===== src/rtl/pipeline_hazard_ctrl.sv =====
// Hazard/sequencing controller for a five-stage pipeline: load-use stalls, MEM-stage redirects,
// memory wait states and EX forwarding selects. Optional perf counters under PIPE_PERF_CNT_EN.
module pipeline_hazard_ctrl #(
   parameter int LOAD_STALL = 1,
   parameter int CNT_W      = 16
) (
   input  logic             clk,
   input  logic             rst,
   input  logic [4:0]       id_rs,
   input  logic [4:0]       id_rt,
   input  logic             id_uses_rt,
   input  logic             ex_mem_read,
   input  logic             ex_wr_en,
   input  logic [4:0]       ex_write_reg,
   input  logic [4:0]       ex_rs,
   input  logic [4:0]       ex_rt,
   input  logic             mem_wr_en,
   input  logic             wb_wr_en,
   input  logic [4:0]       mem_write_reg,
   input  logic [4:0]       wb_write_reg,
   input  logic             mem_redirect,
   input  logic             mem_ready,
   output logic             pc_en,
   output logic             if_id_en,
   output logic             id_ex_en,
   output logic             ex_mem_en,
   output logic             mem_wb_en,
   output logic             if_id_flush,
   output logic             id_ex_flush,
   output logic             ex_mem_flush,
   output logic [1:0]       fwd_a,
   output logic [1:0]       fwd_b,
   output logic [CNT_W-1:0] stall_cnt,
   output logic [CNT_W-1:0] flush_cnt,
   output logic [1:0]       dbg_state
);

   localparam logic [1:0] S_INIT  = 2'd0;
   localparam logic [1:0] S_RUN   = 2'd1;
   localparam logic [1:0] S_STALL = 2'd2;
   localparam logic [1:0] S_HOLD  = 2'd3;
   localparam logic [2:0] REM_INIT = 3'(LOAD_STALL - 1);

   logic [1:0] state_q, state_d, ret_q, ret_d, eff_state;
   logic [2:0] rem_q, rem_d;
   logic [4:0] en_vec;
   logic [2:0] fl_vec;
   logic       load_use;

   // ex_wr_en is implied by ex_mem_read for a load, so only the load flag gates the hazard.
   assign load_use = ex_mem_read && (ex_write_reg != 5'd0) &&
                     ((ex_write_reg == id_rs) || (id_uses_rt && (ex_write_reg == id_rt)));

   // While held, the interrupted state is evaluated as soon as mem_ready returns.
   assign eff_state = (state_q == S_HOLD) ? ret_q : state_q;

   always_comb begin
      state_d = state_q;
      ret_d   = ret_q;
      rem_d   = rem_q;
      en_vec  = 5'b00000;
      fl_vec  = 3'b000;
      case (eff_state)
         S_INIT: begin
            fl_vec  = 3'b111;
            state_d = S_RUN;
         end
         S_RUN, S_STALL: begin
            if (!mem_ready) begin
               state_d = S_HOLD;
               ret_d   = eff_state;
            end else if (mem_redirect) begin
               en_vec  = 5'b11111;
               fl_vec  = 3'b111;
               state_d = S_RUN;
               rem_d   = 3'd0;
            end else if ((eff_state == S_STALL) || load_use) begin
               en_vec = 5'b00111;
               fl_vec = 3'b010;
               if (eff_state == S_RUN) begin
                  state_d = (REM_INIT != 3'd0) ? S_STALL : S_RUN;
                  rem_d   = REM_INIT;
               end else if (rem_q <= 3'd1) begin
                  state_d = S_RUN;
                  rem_d   = 3'd0;
               end else begin
                  state_d = S_STALL;
                  rem_d   = rem_q - 3'd1;
               end
            end else begin
               en_vec  = 5'b11111;
               state_d = S_RUN;
            end
         end
         default: state_d = S_INIT;
      endcase
   end

   always_ff @(posedge clk or negedge rst) begin
      if (!rst) begin
         state_q <= S_INIT;
         ret_q   <= S_RUN;
         rem_q   <= 3'd0;
      end else begin
         state_q <= state_d;
         ret_q   <= ret_d;
         rem_q   <= rem_d;
      end
   end

   assign {pc_en, if_id_en, id_ex_en, ex_mem_en, mem_wb_en} = en_vec;
   assign {if_id_flush, id_ex_flush, ex_mem_flush}          = fl_vec;
   assign dbg_state = state_q;

   function automatic logic [1:0] fwd_sel(input logic [4:0] src);
      if (mem_wr_en && (mem_write_reg != 5'd0) && (mem_write_reg == src)) return 2'b01;
      else if (wb_wr_en && (wb_write_reg != 5'd0) && (wb_write_reg == src)) return 2'b10;
      else return 2'b00;
   endfunction

   assign fwd_a = fwd_sel(ex_rs);
   assign fwd_b = fwd_sel(ex_rt);

`ifdef PIPE_PERF_CNT_EN
   logic [CNT_W-1:0] stall_cnt_q, stall_cnt_d, flush_cnt_q, flush_cnt_d;
   logic             stall_inc, flush_inc;

   // A bubble flushes ID/EX alone; a redirect flushes EX/MEM with enables on (INIT has them off).
   assign stall_inc = id_ex_flush && !if_id_flush;
   assign flush_inc = ex_mem_flush && ex_mem_en;

   always_comb begin
      stall_cnt_d = stall_cnt_q;
      flush_cnt_d = flush_cnt_q;
      if (stall_inc && (stall_cnt_q != {CNT_W{1'b1}})) stall_cnt_d = stall_cnt_q + 1'b1;
      if (flush_inc && (flush_cnt_q != {CNT_W{1'b1}})) flush_cnt_d = flush_cnt_q + 1'b1;
   end

   always_ff @(posedge clk or negedge rst) begin
      if (!rst) begin
         stall_cnt_q <= '0;
         flush_cnt_q <= '0;
      end else begin
         stall_cnt_q <= stall_cnt_d;
         flush_cnt_q <= flush_cnt_d;
      end
   end

   assign stall_cnt = stall_cnt_q;
   assign flush_cnt = flush_cnt_q;
`else
   logic unused_ex_wr;
   assign unused_ex_wr = ex_wr_en;
   assign stall_cnt = '0;
   assign flush_cnt = '0;
`endif

`ifdef PIPE_PERF_CNT_EN
   logic unused_ex_wr_cnt;
   assign unused_ex_wr_cnt = ex_wr_en;
`endif

endmodule

===== config.mk =====
export PLATFORM = ihp-sg13g2
export DESIGN_NAME = pipeline_hazard_ctrl
export DESIGN_NICKNAME = d
export VERILOG_FILES = /design/src/rtl/pipeline_hazard_ctrl.sv
export SDC_FILE = /design/constraint.sdc
export NUM_CORES = 1
export LEC_CHECK = 0
export ABC_CLOCK_PERIOD_IN_PS = 2600
export BUFFER_PORTS_ARGS = -buffer_cell sg13g2_buf_2
export CORE_ASPECT_RATIO = 0.9
export CORE_MARGIN = 18
export CORE_UTILIZATION = 39
export CTS_CLUSTER_DIAMETER = 80
export DETAILED_ROUTE_END_ITERATION = 12
export PLACE_DENSITY = 0.76
export SYNTH_ARGS = -nofsm -noshare
export SYNTH_HDL_FRONTEND = slang
export SYNTH_SLANG_ARGS = --single-unit

===== constraint.sdc =====
create_clock -name clk -period 2.6 [get_ports clk]
set_clock_uncertainty 0.2 [all_clocks]
set_input_delay 0.52 -clock clk [delete_from_list [all_inputs] [get_ports clk]]
set_output_delay 0.52 -clock clk [all_outputs]
set_load 0.03 [all_outputs]

==> flow_metrics.tcl, run 1 <==
set metrics [dict create \
    status "completed" \
    vias_per_cell 4.61 \
    cp-start-kind "primary input" \
    p_int_uw 230 \
    synth_area_per_cell_um2 11.9 \
    comb_power_share_pct 35.0 \
    required_ns 1.88 \
    rsz0062_at_grt "no" \
    drc 0 \
    cts_setup_buffers 0 \
    design.core.area_um2 4330 \
    utilization_pct 53.4 \
    tightest_slew_ns 0.214 \
    initial_core_util_pct 42.0 \
    maxCapViolCount 0 \
    fp.dieArea_um2 10900 \
    cts_tree "done" \
    yosysWarnings 1 \
    grt_max_degree 9 \
    finalSetupViolCount 0 \
    fillers 260 \
    synthDistinctLibCells 26 \
    grt_pass1_wl_um 7000 \
    tns_ns 0 \
    hold_class "flip-flop to flip-flop" \
    worstPathArrival_ns 1.42 \
    gr-usage-all-layers_pct 5.95 \
    overflow 0 \
    r2r_cells 5 \
    r2r-end "rem_q[2]$_DFFE_PN0P_" \
    synth_area_leader_cell "xor2_1" \
    postCtsHoldBufs 0 \
    holdWs_ns 0.0754 \
    place_congestion 0.575 \
    crit_type "primary input to primary output" \
    slew_violations 0 \
    antenna_found_initial 0 \
    pin_count 90 \
    r2r_start "ret_q[1]$_DFFE_PN0P_" \
    numCtsBuffers 3 \
    fin_nets 253 \
    rows 16 \
    cp-endpoint "id_ex_flush" \
    switching_power_uw 96.9 \
    area_delta_synth_final_pct 26.9 \
    multiInputGateArea_um2 1120 \
    post_cts_resized 0 \
    mostFrequentLayoutCell "buf_2" \
    relSlewSlack_pct 91.5 \
    insertedDiodeCount 0 \
    drv_fanout 0 \
    nWellTaps 0 \
    vdd_drop_max_v 0.000752 \
    synthDominantCellAreaShare_pct 20.0 \
    cts_buffer_depth 2 \
    fin_crit_sh_pct 82.3 \
    crit_start "ex_write_reg[0]" \
    first_iter_violations 74 \
    drtPass1Iterations 6 \
    wl_per_cell_um 22.7 \
    period_minus_slack_ns 2.14 \
    syn_inst 153 \
    die_h_um 101 \
    power.leakage_uw 0.136 \
    htreeDepth 1 \
    clock_sinks 7 \
    pwr-share-clk_pct 20.6 \
    drive_above_1_share_pct 28.8 \
    timing_hold_violations_final 0 \
    ys_top_cells_by_area "xor2_1, dfrbpq_1, buf_1, xnor2_1, o21ai_1" \
    final_cell_mix "buf_2, tielo, xor2_1" \
    power_density_nw_per_um2 142 \
    crit_fanout 4 \
    regArea_um2 343 \
    pwr-share-seq_pct 44.3 \
    die_x_um 108 \
    antenna_left 0 \
    reg2reg_slack_ns 1.33 \
    dp_hpwl_um 4280 \
    ys_seq_elements 7 \
    cts_root_buf "buf_4" \
    via_count 958 \
    swShare_pct 29.6 \
    finalWirelength_um 4730 \
    portBuffers 56 \
    cts.clk_slew.worst_paths_ns 0.03 \
    grt_pass1_vias 1048 \
    clk_latency_ns 0.16 \
    synth_area_um2 1820 \
    synth_seq_area_share_pct 18.9 \
    crit_path_end_kind "primary output" \
    fmax_mhz 468 \
]
per-stage QoR:
stage               instances  setup slack [ns]  instance area [µm²]  total power, µW
floorplan                 184             0.375                 2040              227
global placement          204             0.479                 2260              257
detailed placement        204             0.450                 2260              259
CTS                       208             0.447                 2310              327
global route              208             0.368                 2310              344
finish                    208             0.461                 2310              327
cell usage after synthesis:
library cell,count
a22oi_1,3
nand3_1,2
a21oi_1,5
nor2b_1,1
buf_8,1
o21ai_1,10
nor3_1,2
a21o_1,1
a221oi_1,1
and2_1,2
nand2b_1,4
or2_1,3
inv_1,7
nor2_1,9
xor2_1,25
nor4_1,7
xnor2_1,7
dfrbpq_1,7
buf_1,36
nand3b_1,3
nand2_1,7
or4_1,4
tielo,1
a21oi_2,1
buf_4,2
or3_1,2
layout make-up:
class                           instances  area share (%)
Multi-Input combinational cell         99            48.3
Sequential cell                         7            14.9
Timing Repair Buffer                   59            23.0
Tie cell                               32            10.1
Clock inverter                          1           0.236
Inverter                                7            1.65
Clock buffer                            3            1.89
power by group through the flow:
stage	sequential [µW]	combinational [µW]	clock, µW
floorplan	147	79.9	0
global placement	146	111	0
detailed placement	146	112	0
CTS	145	113	69.4
global route	145	125	74.1
finish	145	115	67.5
sequential cells by signal, summed over array words and instances, names as in the netlist:
register,cells
ret_q,2
rem_q,3
dbg_state,2
how the worst min path moves through the flow:
stage | start | to | slack [ns] | cells after the start
floorplan | rem_q[2]$_DFFE_PN0P_ | rem_q[2]$_DFFE_PN0P_ | 0.05 | 2
global placement | rem_q[2]$_DFFE_PN0P_ | rem_q[2]$_DFFE_PN0P_ | 0.06 | 2
detailed placement | rem_q[2]$_DFFE_PN0P_ | rem_q[2]$_DFFE_PN0P_ | 0.07 | 2
CTS | rem_q[2]$_DFFE_PN0P_ | rem_q[2]$_DFFE_PN0P_ | 0.08 | 2
global route | rem_q[2]$_DFFE_PN0P_ | rem_q[2]$_DFFE_PN0P_ | 0.09 | 2
finish | rem_q[2]$_DFFE_PN0P_ | rem_q[2]$_DFFE_PN0P_ | 0.08 | 2
kinds of logic (layout without fill, tap and decap cells):
family / Yosys count / after routing / share of synthesized area, %
DFF: 7 / 7 / 18.9
other: 1 / 32 / 0.399
and+or+nand+nor: 46 / 46 / 24.3
xor gates and xnor gates: 32 / 32 / 25.6
buffers and inverters: 46 / 70 / 19.4
AOI/OAI and AO/OA: 21 / 21 / 11.6
layer usage:
metal / up-vias / global-route usage [%] / wire (µm)
Metal2: 397 / 16.1 / 2770
Metal4: 0 / 0 / 10
Metal1: 557 / - / -
Metal5: - / 0 / 0
Metal3: 4 / 8.65 / 1940
worst max-delay path, stage by stage:
cell and delay [ns]:
buf_2 0.08, xor2_1 0.11, nor4_1 0.16, a22oi_1 0.11
o21ai_1 0.20, or2_1 0.12, buf_2 0.11
(Power assumes the default switching activity.)
==> run 2: changes to the inputs <==
Settings changed: ABC_CLOCK_PERIOD_IN_PS 2600 to 1890, PLACE_DENSITY 0.76 to 0.79.
Clock period 2.6 ns to 1.89 ns, I/O delays scaled along.
==> flow_metrics.tcl, run 2 (synthesis gave the netlist of run 1 again) <==
set metrics [dict create \
    vdd_drop_max_v 0.000675 \
    portBuffers 56 \
    utilization_pct 54.4 \
    vias_per_cell 4.56 \
    antenna_found_initial 0 \
    rows 16 \
    postCtsHoldBufs 0 \
    power.leakage_uw 0.130 \
    place_area_um2 2310 \
    rsz0062_at_grt "no" \
    nWellTaps 0 \
    drv_fanout 0 \
    finalSetupViolCount 0 \
    post_cts_resized 0 \
    comb_power_share_pct 35.4 \
    gr-usage-all-layers_pct 5.89 \
    insertedDiodeCount 0 \
    largest_reg_flops 3 \
    design.core.area_um2 4330 \
    antenna_left 0 \
    final_cell_mix "buf_2, tielo, xor2_1" \
    finalWirelength_um 4630 \
    slew_violations 0 \
    fillers 274 \
    cts.clk_slew.worst_paths_ns 0.03 \
    required_ns 1.31 \
    first_iter_violations 80 \
    cts_setup_buffers 0 \
    fin_nets 255 \
    die_h_um 101 \
    worstPathArrival_ns 1.23 \
    die_x_um 108 \
    cts_tree "done" \
    p_int_uw 318 \
    tightest_slew_ns 0.163 \
    fp.dieArea_um2 10900 \
    numCtsBuffers 3 \
    regMostFlops "rem_q" \
    drc 0 \
    fin_crit_sh_pct 95.7 \
    grt_pass1_wl_um 6900 \
    pwr-share-clk_pct 20.4 \
    drtPass1Iterations 4 \
    clock_sinks 7 \
    grt_pass1_vias 1018 \
    fin_area_um2 2360 \
    timing_hold_violations_final 0 \
    via_count 957 \
    period_minus_slack_ns 1.81 \
    crit_fanout 3 \
    swShare_pct 29.5 \
    power_density_nw_per_um2 192 \
    cp-start-kind "primary input" \
    maxCapViolCount 0 \
    switching_power_uw 133 \
    initial_core_util_pct 42.0 \
    holdWs_ns 0.0841 \
    status "completed" \
    fmax_mhz 553 \
    drive_above_1_share_pct 30.0 \
    grt_max_degree 9 \
    cts_root_buf "buf_4" \
    clk_latency_ns 0.16 \
    htreeDepth 1 \
    cts_buffer_depth 2 \
    area_delta_synth_final_pct 29.5 \
    crit_path_end_kind "primary output" \
    overflow 0 \
    pin_count 90 \
    place_congestion 0.585 \
    crit_type "primary input to primary output" \
    p_total_uw 451 \
    hold_class "flip-flop to flip-flop" \
    dp_hpwl_um 4250 \
    wl_per_cell_um 22.0 \
    pwr-share-seq_pct 44.2 \
    relSlewSlack_pct 93.5 \
    mostFrequentLayoutCell "buf_2" \
]
run 2: cell count changes in the layout (fill, tap and decap cells not counted):
| cell | delta |
|---|---|
| nor4_1 | -3 |
| nor4_2 | +3 |
| buf_1 | +2 |
run 2: final cells by class:
cell class / count / area [µm²] / area share, %
Clock buffer: 3 / 43.5 / 1.85
Clock inverter: 1 / 5.44 / 0.231
Inverter: 7 / 38.1 / 1.62
Multi-Input combinational cell: 99 / 1150 / 48.8
Sequential cell: 7 / 343 / 14.6
Tie cell: 32 / 232 / 9.86
Timing Repair Buffer: 61 / 544 / 23.1
run 2: per-stage QoR:
stage | setup WS, ns | setup TNS (ns) | cells
detailed placement | 0.0855 | 0 | 206
CTS | 0.0853 | 0 | 210
global route | 0.0206 | 0 | 210
global placement | 0.0973 | 0 | 206
floorplan | -0.0146 | -0.0146 | 184
finish | 0.0815 | 0 | 210
run 2: final timing paths:
kind                                           start                   end  slack [ns]  depth (start not counted)
worst max-delay path                mem_write_reg[2]              fwd_a[1]        0.08                          6
worst min-delay path            rem_q[2]$_DFFE_PN0P_  rem_q[2]$_DFFE_PN0P_        0.08                          2
worst max register to register  ret_q[1]$_DFFE_PN0P_  rem_q[1]$_DFFE_PN0P_        0.65                          6
worst min register to register  rem_q[2]$_DFFE_PN0P_  rem_q[2]$_DFFE_PN0P_        0.08                          2
max in group asynchronous                        rst  ret_q[1]$_DFFE_PN0P_        1.22                          1
min in group asynchronous                        rst  rem_q[1]$_DFFE_PN0P_        0.25                          1
run 2: worst max-delay path, cell delays in order:
cell and delay [ns]:
buf_2 0.07, or4_1 0.20, o21ai_1 0.16, nor4_2 0.10, nor4_1 0.16, buf_2 0.16
run 2: layer usage:
metal	GRT usage, %	routed length [µm]
Metal3	9.20	2010
Metal4	0	16
Metal2	15.1	2600
Metal5	0	0
run 2: power groups by stage:
stage	clock, µW	combinational, µW	sequential, µW
3_5_place_dp	0	157	201
6_report	92.0	160	199
2_1_floorplan	0	112	202
4_1_cts	93.2	157	199
5_1_grt	99.2	174	199
3_3_place_gp	0	156	201
==> run 3: changes to the inputs <==
Settings changed: CORE_MARGIN 18 to default, CORE_UTILIZATION 39 to 35, PLACE_DENSITY 0.79 to 0.72, RECOVER_POWER from default to 25.
==> flow_metrics.tcl, run 3 (synthesis gave the netlist of run 1 again) <==
set metrics [dict create \
    cts_root_buf "buf_4" \
    mostFrequentLayoutCell "buf_2" \
    vias_per_cell 4.56 \
    area_delta_synth_final_pct 29.8 \
    finalSetupViolCount 0 \
    gr-usage-all-layers_pct 5.42 \
    drtPass1Iterations 4 \
    largest_reg_flops 3 \
    utilization_pct 48.7 \
    power_density_nw_per_um2 192 \
    clock_sinks 7 \
    dp_hpwl_um 4270 \
    period_minus_slack_ns 1.80 \
    rows 17 \
    overflow 0 \
    drc 0 \
    crit_fanout 3 \
    final_cell_mix "buf_2, tielo, xor2_1" \
    worstPathArrival_ns 1.22 \
    tns_ns 0 \
    cp-start-kind "primary input" \
    cts.clk_slew.worst_paths_ns 0.03 \
    antenna_found_initial 0 \
    grt_pass1_wl_um 6990 \
    p_int_uw 318 \
    design.core.area_um2 4840 \
    pwr-share-seq_pct 44.1 \
    slew_violations 0 \
    insertedDiodeCount 0 \
    crit_path_end_kind "primary output" \
    htreeDepth 1 \
    post_cts_resized 0 \
    cts_tree "done" \
    required_ns 1.31 \
    timing_hold_violations_final 0 \
    r2r_cells 7 \
    pwr-share-clk_pct 20.3 \
    nWellTaps 0 \
    wl_per_cell_um 22.1 \
    portBuffers 56 \
    die_x_um 111 \
    numCtsBuffers 3 \
    place_area_um2 2310 \
    antenna_left 0 \
    holdWs_ns 0.0846 \
    vdd_drop_max_v 0.000809 \
    cp-endpoint "fwd_a[1]" \
    place_congestion 0.583 \
    status "completed" \
    fin_nets 256 \
    via_count 962 \
    first_iter_violations 56 \
    r2r_start "dbg_state[1]$_DFF_PN0_" \
    finalWirelength_um 4670 \
    initial_core_util_pct 37.5 \
    cts_setup_buffers 0 \
    crit_type "primary input to primary output" \
    maxCapViolCount 0 \
    cts_buffer_depth 2 \
    grt_max_degree 9 \
    regMostFlops "rem_q" \
    fmax_mhz 556 \
    swShare_pct 29.7 \
    reg2reg_slack_ns 0.62 \
    clk_latency_ns 0.16 \
    drv_fanout 0 \
    rsz0062_at_grt "no" \
    postCtsHoldBufs 0 \
    hold_class "flip-flop to flip-flop" \
    pin_count 90 \
    fin_crit_sh_pct 95.2 \
    r2r-end "rem_q[1]$_DFFE_PN0P_" \
    fp.dieArea_um2 11500 \
    relSlewSlack_pct 92.9 \
    die_h_um 103 \
    tightest_slew_ns 0.178 \
    power.leakage_uw 0.168 \
    grt_pass1_vias 1038 \
    drive_above_1_share_pct 29.4 \
    comb_power_share_pct 35.6 \
    crit_start "mem_write_reg[2]" \
    switching_power_uw 134 \
    fin_area_um2 2360 \
]
-- run 3: cell types whose count changed in the layout (fill, tap and decap cells not counted) --
cell | previous run | this run
buf_2 | 56 | 55
buf_1 | 5 | 7
-- run 3: worst min path at each step --
stage / start / endpoint / slack, ns / cells after the start
after global routing: rem_q[2]$_DFFE_PN0P_ / rem_q[2]$_DFFE_PN0P_ / 0.11 / 2
final: rem_q[2]$_DFFE_PN0P_ / rem_q[2]$_DFFE_PN0P_ / 0.08 / 2
after CTS: rem_q[2]$_DFFE_PN0P_ / rem_q[2]$_DFFE_PN0P_ / 0.09 / 2
after floorplan: rem_q[2]$_DFFE_PN0P_ / rem_q[2]$_DFFE_PN0P_ / 0.05 / 2
after detailed placement: rem_q[2]$_DFFE_PN0P_ / rem_q[2]$_DFFE_PN0P_ / 0.08 / 2
after global placement: rem_q[2]$_DFFE_PN0P_ / rem_q[2]$_DFFE_PN0P_ / 0.06 / 2
-- run 3: power by group through the flow --
stage                     sequential, µW  combinational [µW]  clock, µW
final                                200                 161       91.9
after global routing                 200                 174        100
after CTS                            200                 158       93.5
after detailed placement             201                 158          0
after global placement               201                 157          0
after floorplan                      202                 112          0
-- run 3: cell type report --
| cell class | count | area, µm² |
|---|---|---|
| multi-input cells | 99 | 1150 |
| tie cells | 32 | 232 |
| inverters | 7 | 38.1 |
| clock inverters | 1 | 5.44 |
| flip-flops and latches | 7 | 343 |
| repair buffers | 62 | 550 |
| clock buffers | 3 | 43.5 |
| fillers | 292 | 2480 |
-- run 3: layer usage --
metal | wire (µm) | track usage [%] | vias up
Metal2 | 2580 | 13.4 | 398
Metal3 | 2070 | 8.82 | 4
Metal5 | 0 | 0 | -
Metal1 | - | - | 560
Metal4 | 15 | 0 | 0
-- run 3: critical path: stages --
cell     delay (ns)
buf_2          0.08
or4_1          0.20
o21ai_1        0.15
nor4_2         0.10
nor4_1         0.16
buf_2          0.15
-- run 3: through the flow --
stage               worst slack (ns)  std cells  total power, µW
global placement              0.0948        207              358
global route                  0.0206        211              474
detailed placement            0.0917        207              360
CTS                           0.0915        211              451
floorplan                    -0.0146        184              314
finish                        0.0905        211              452
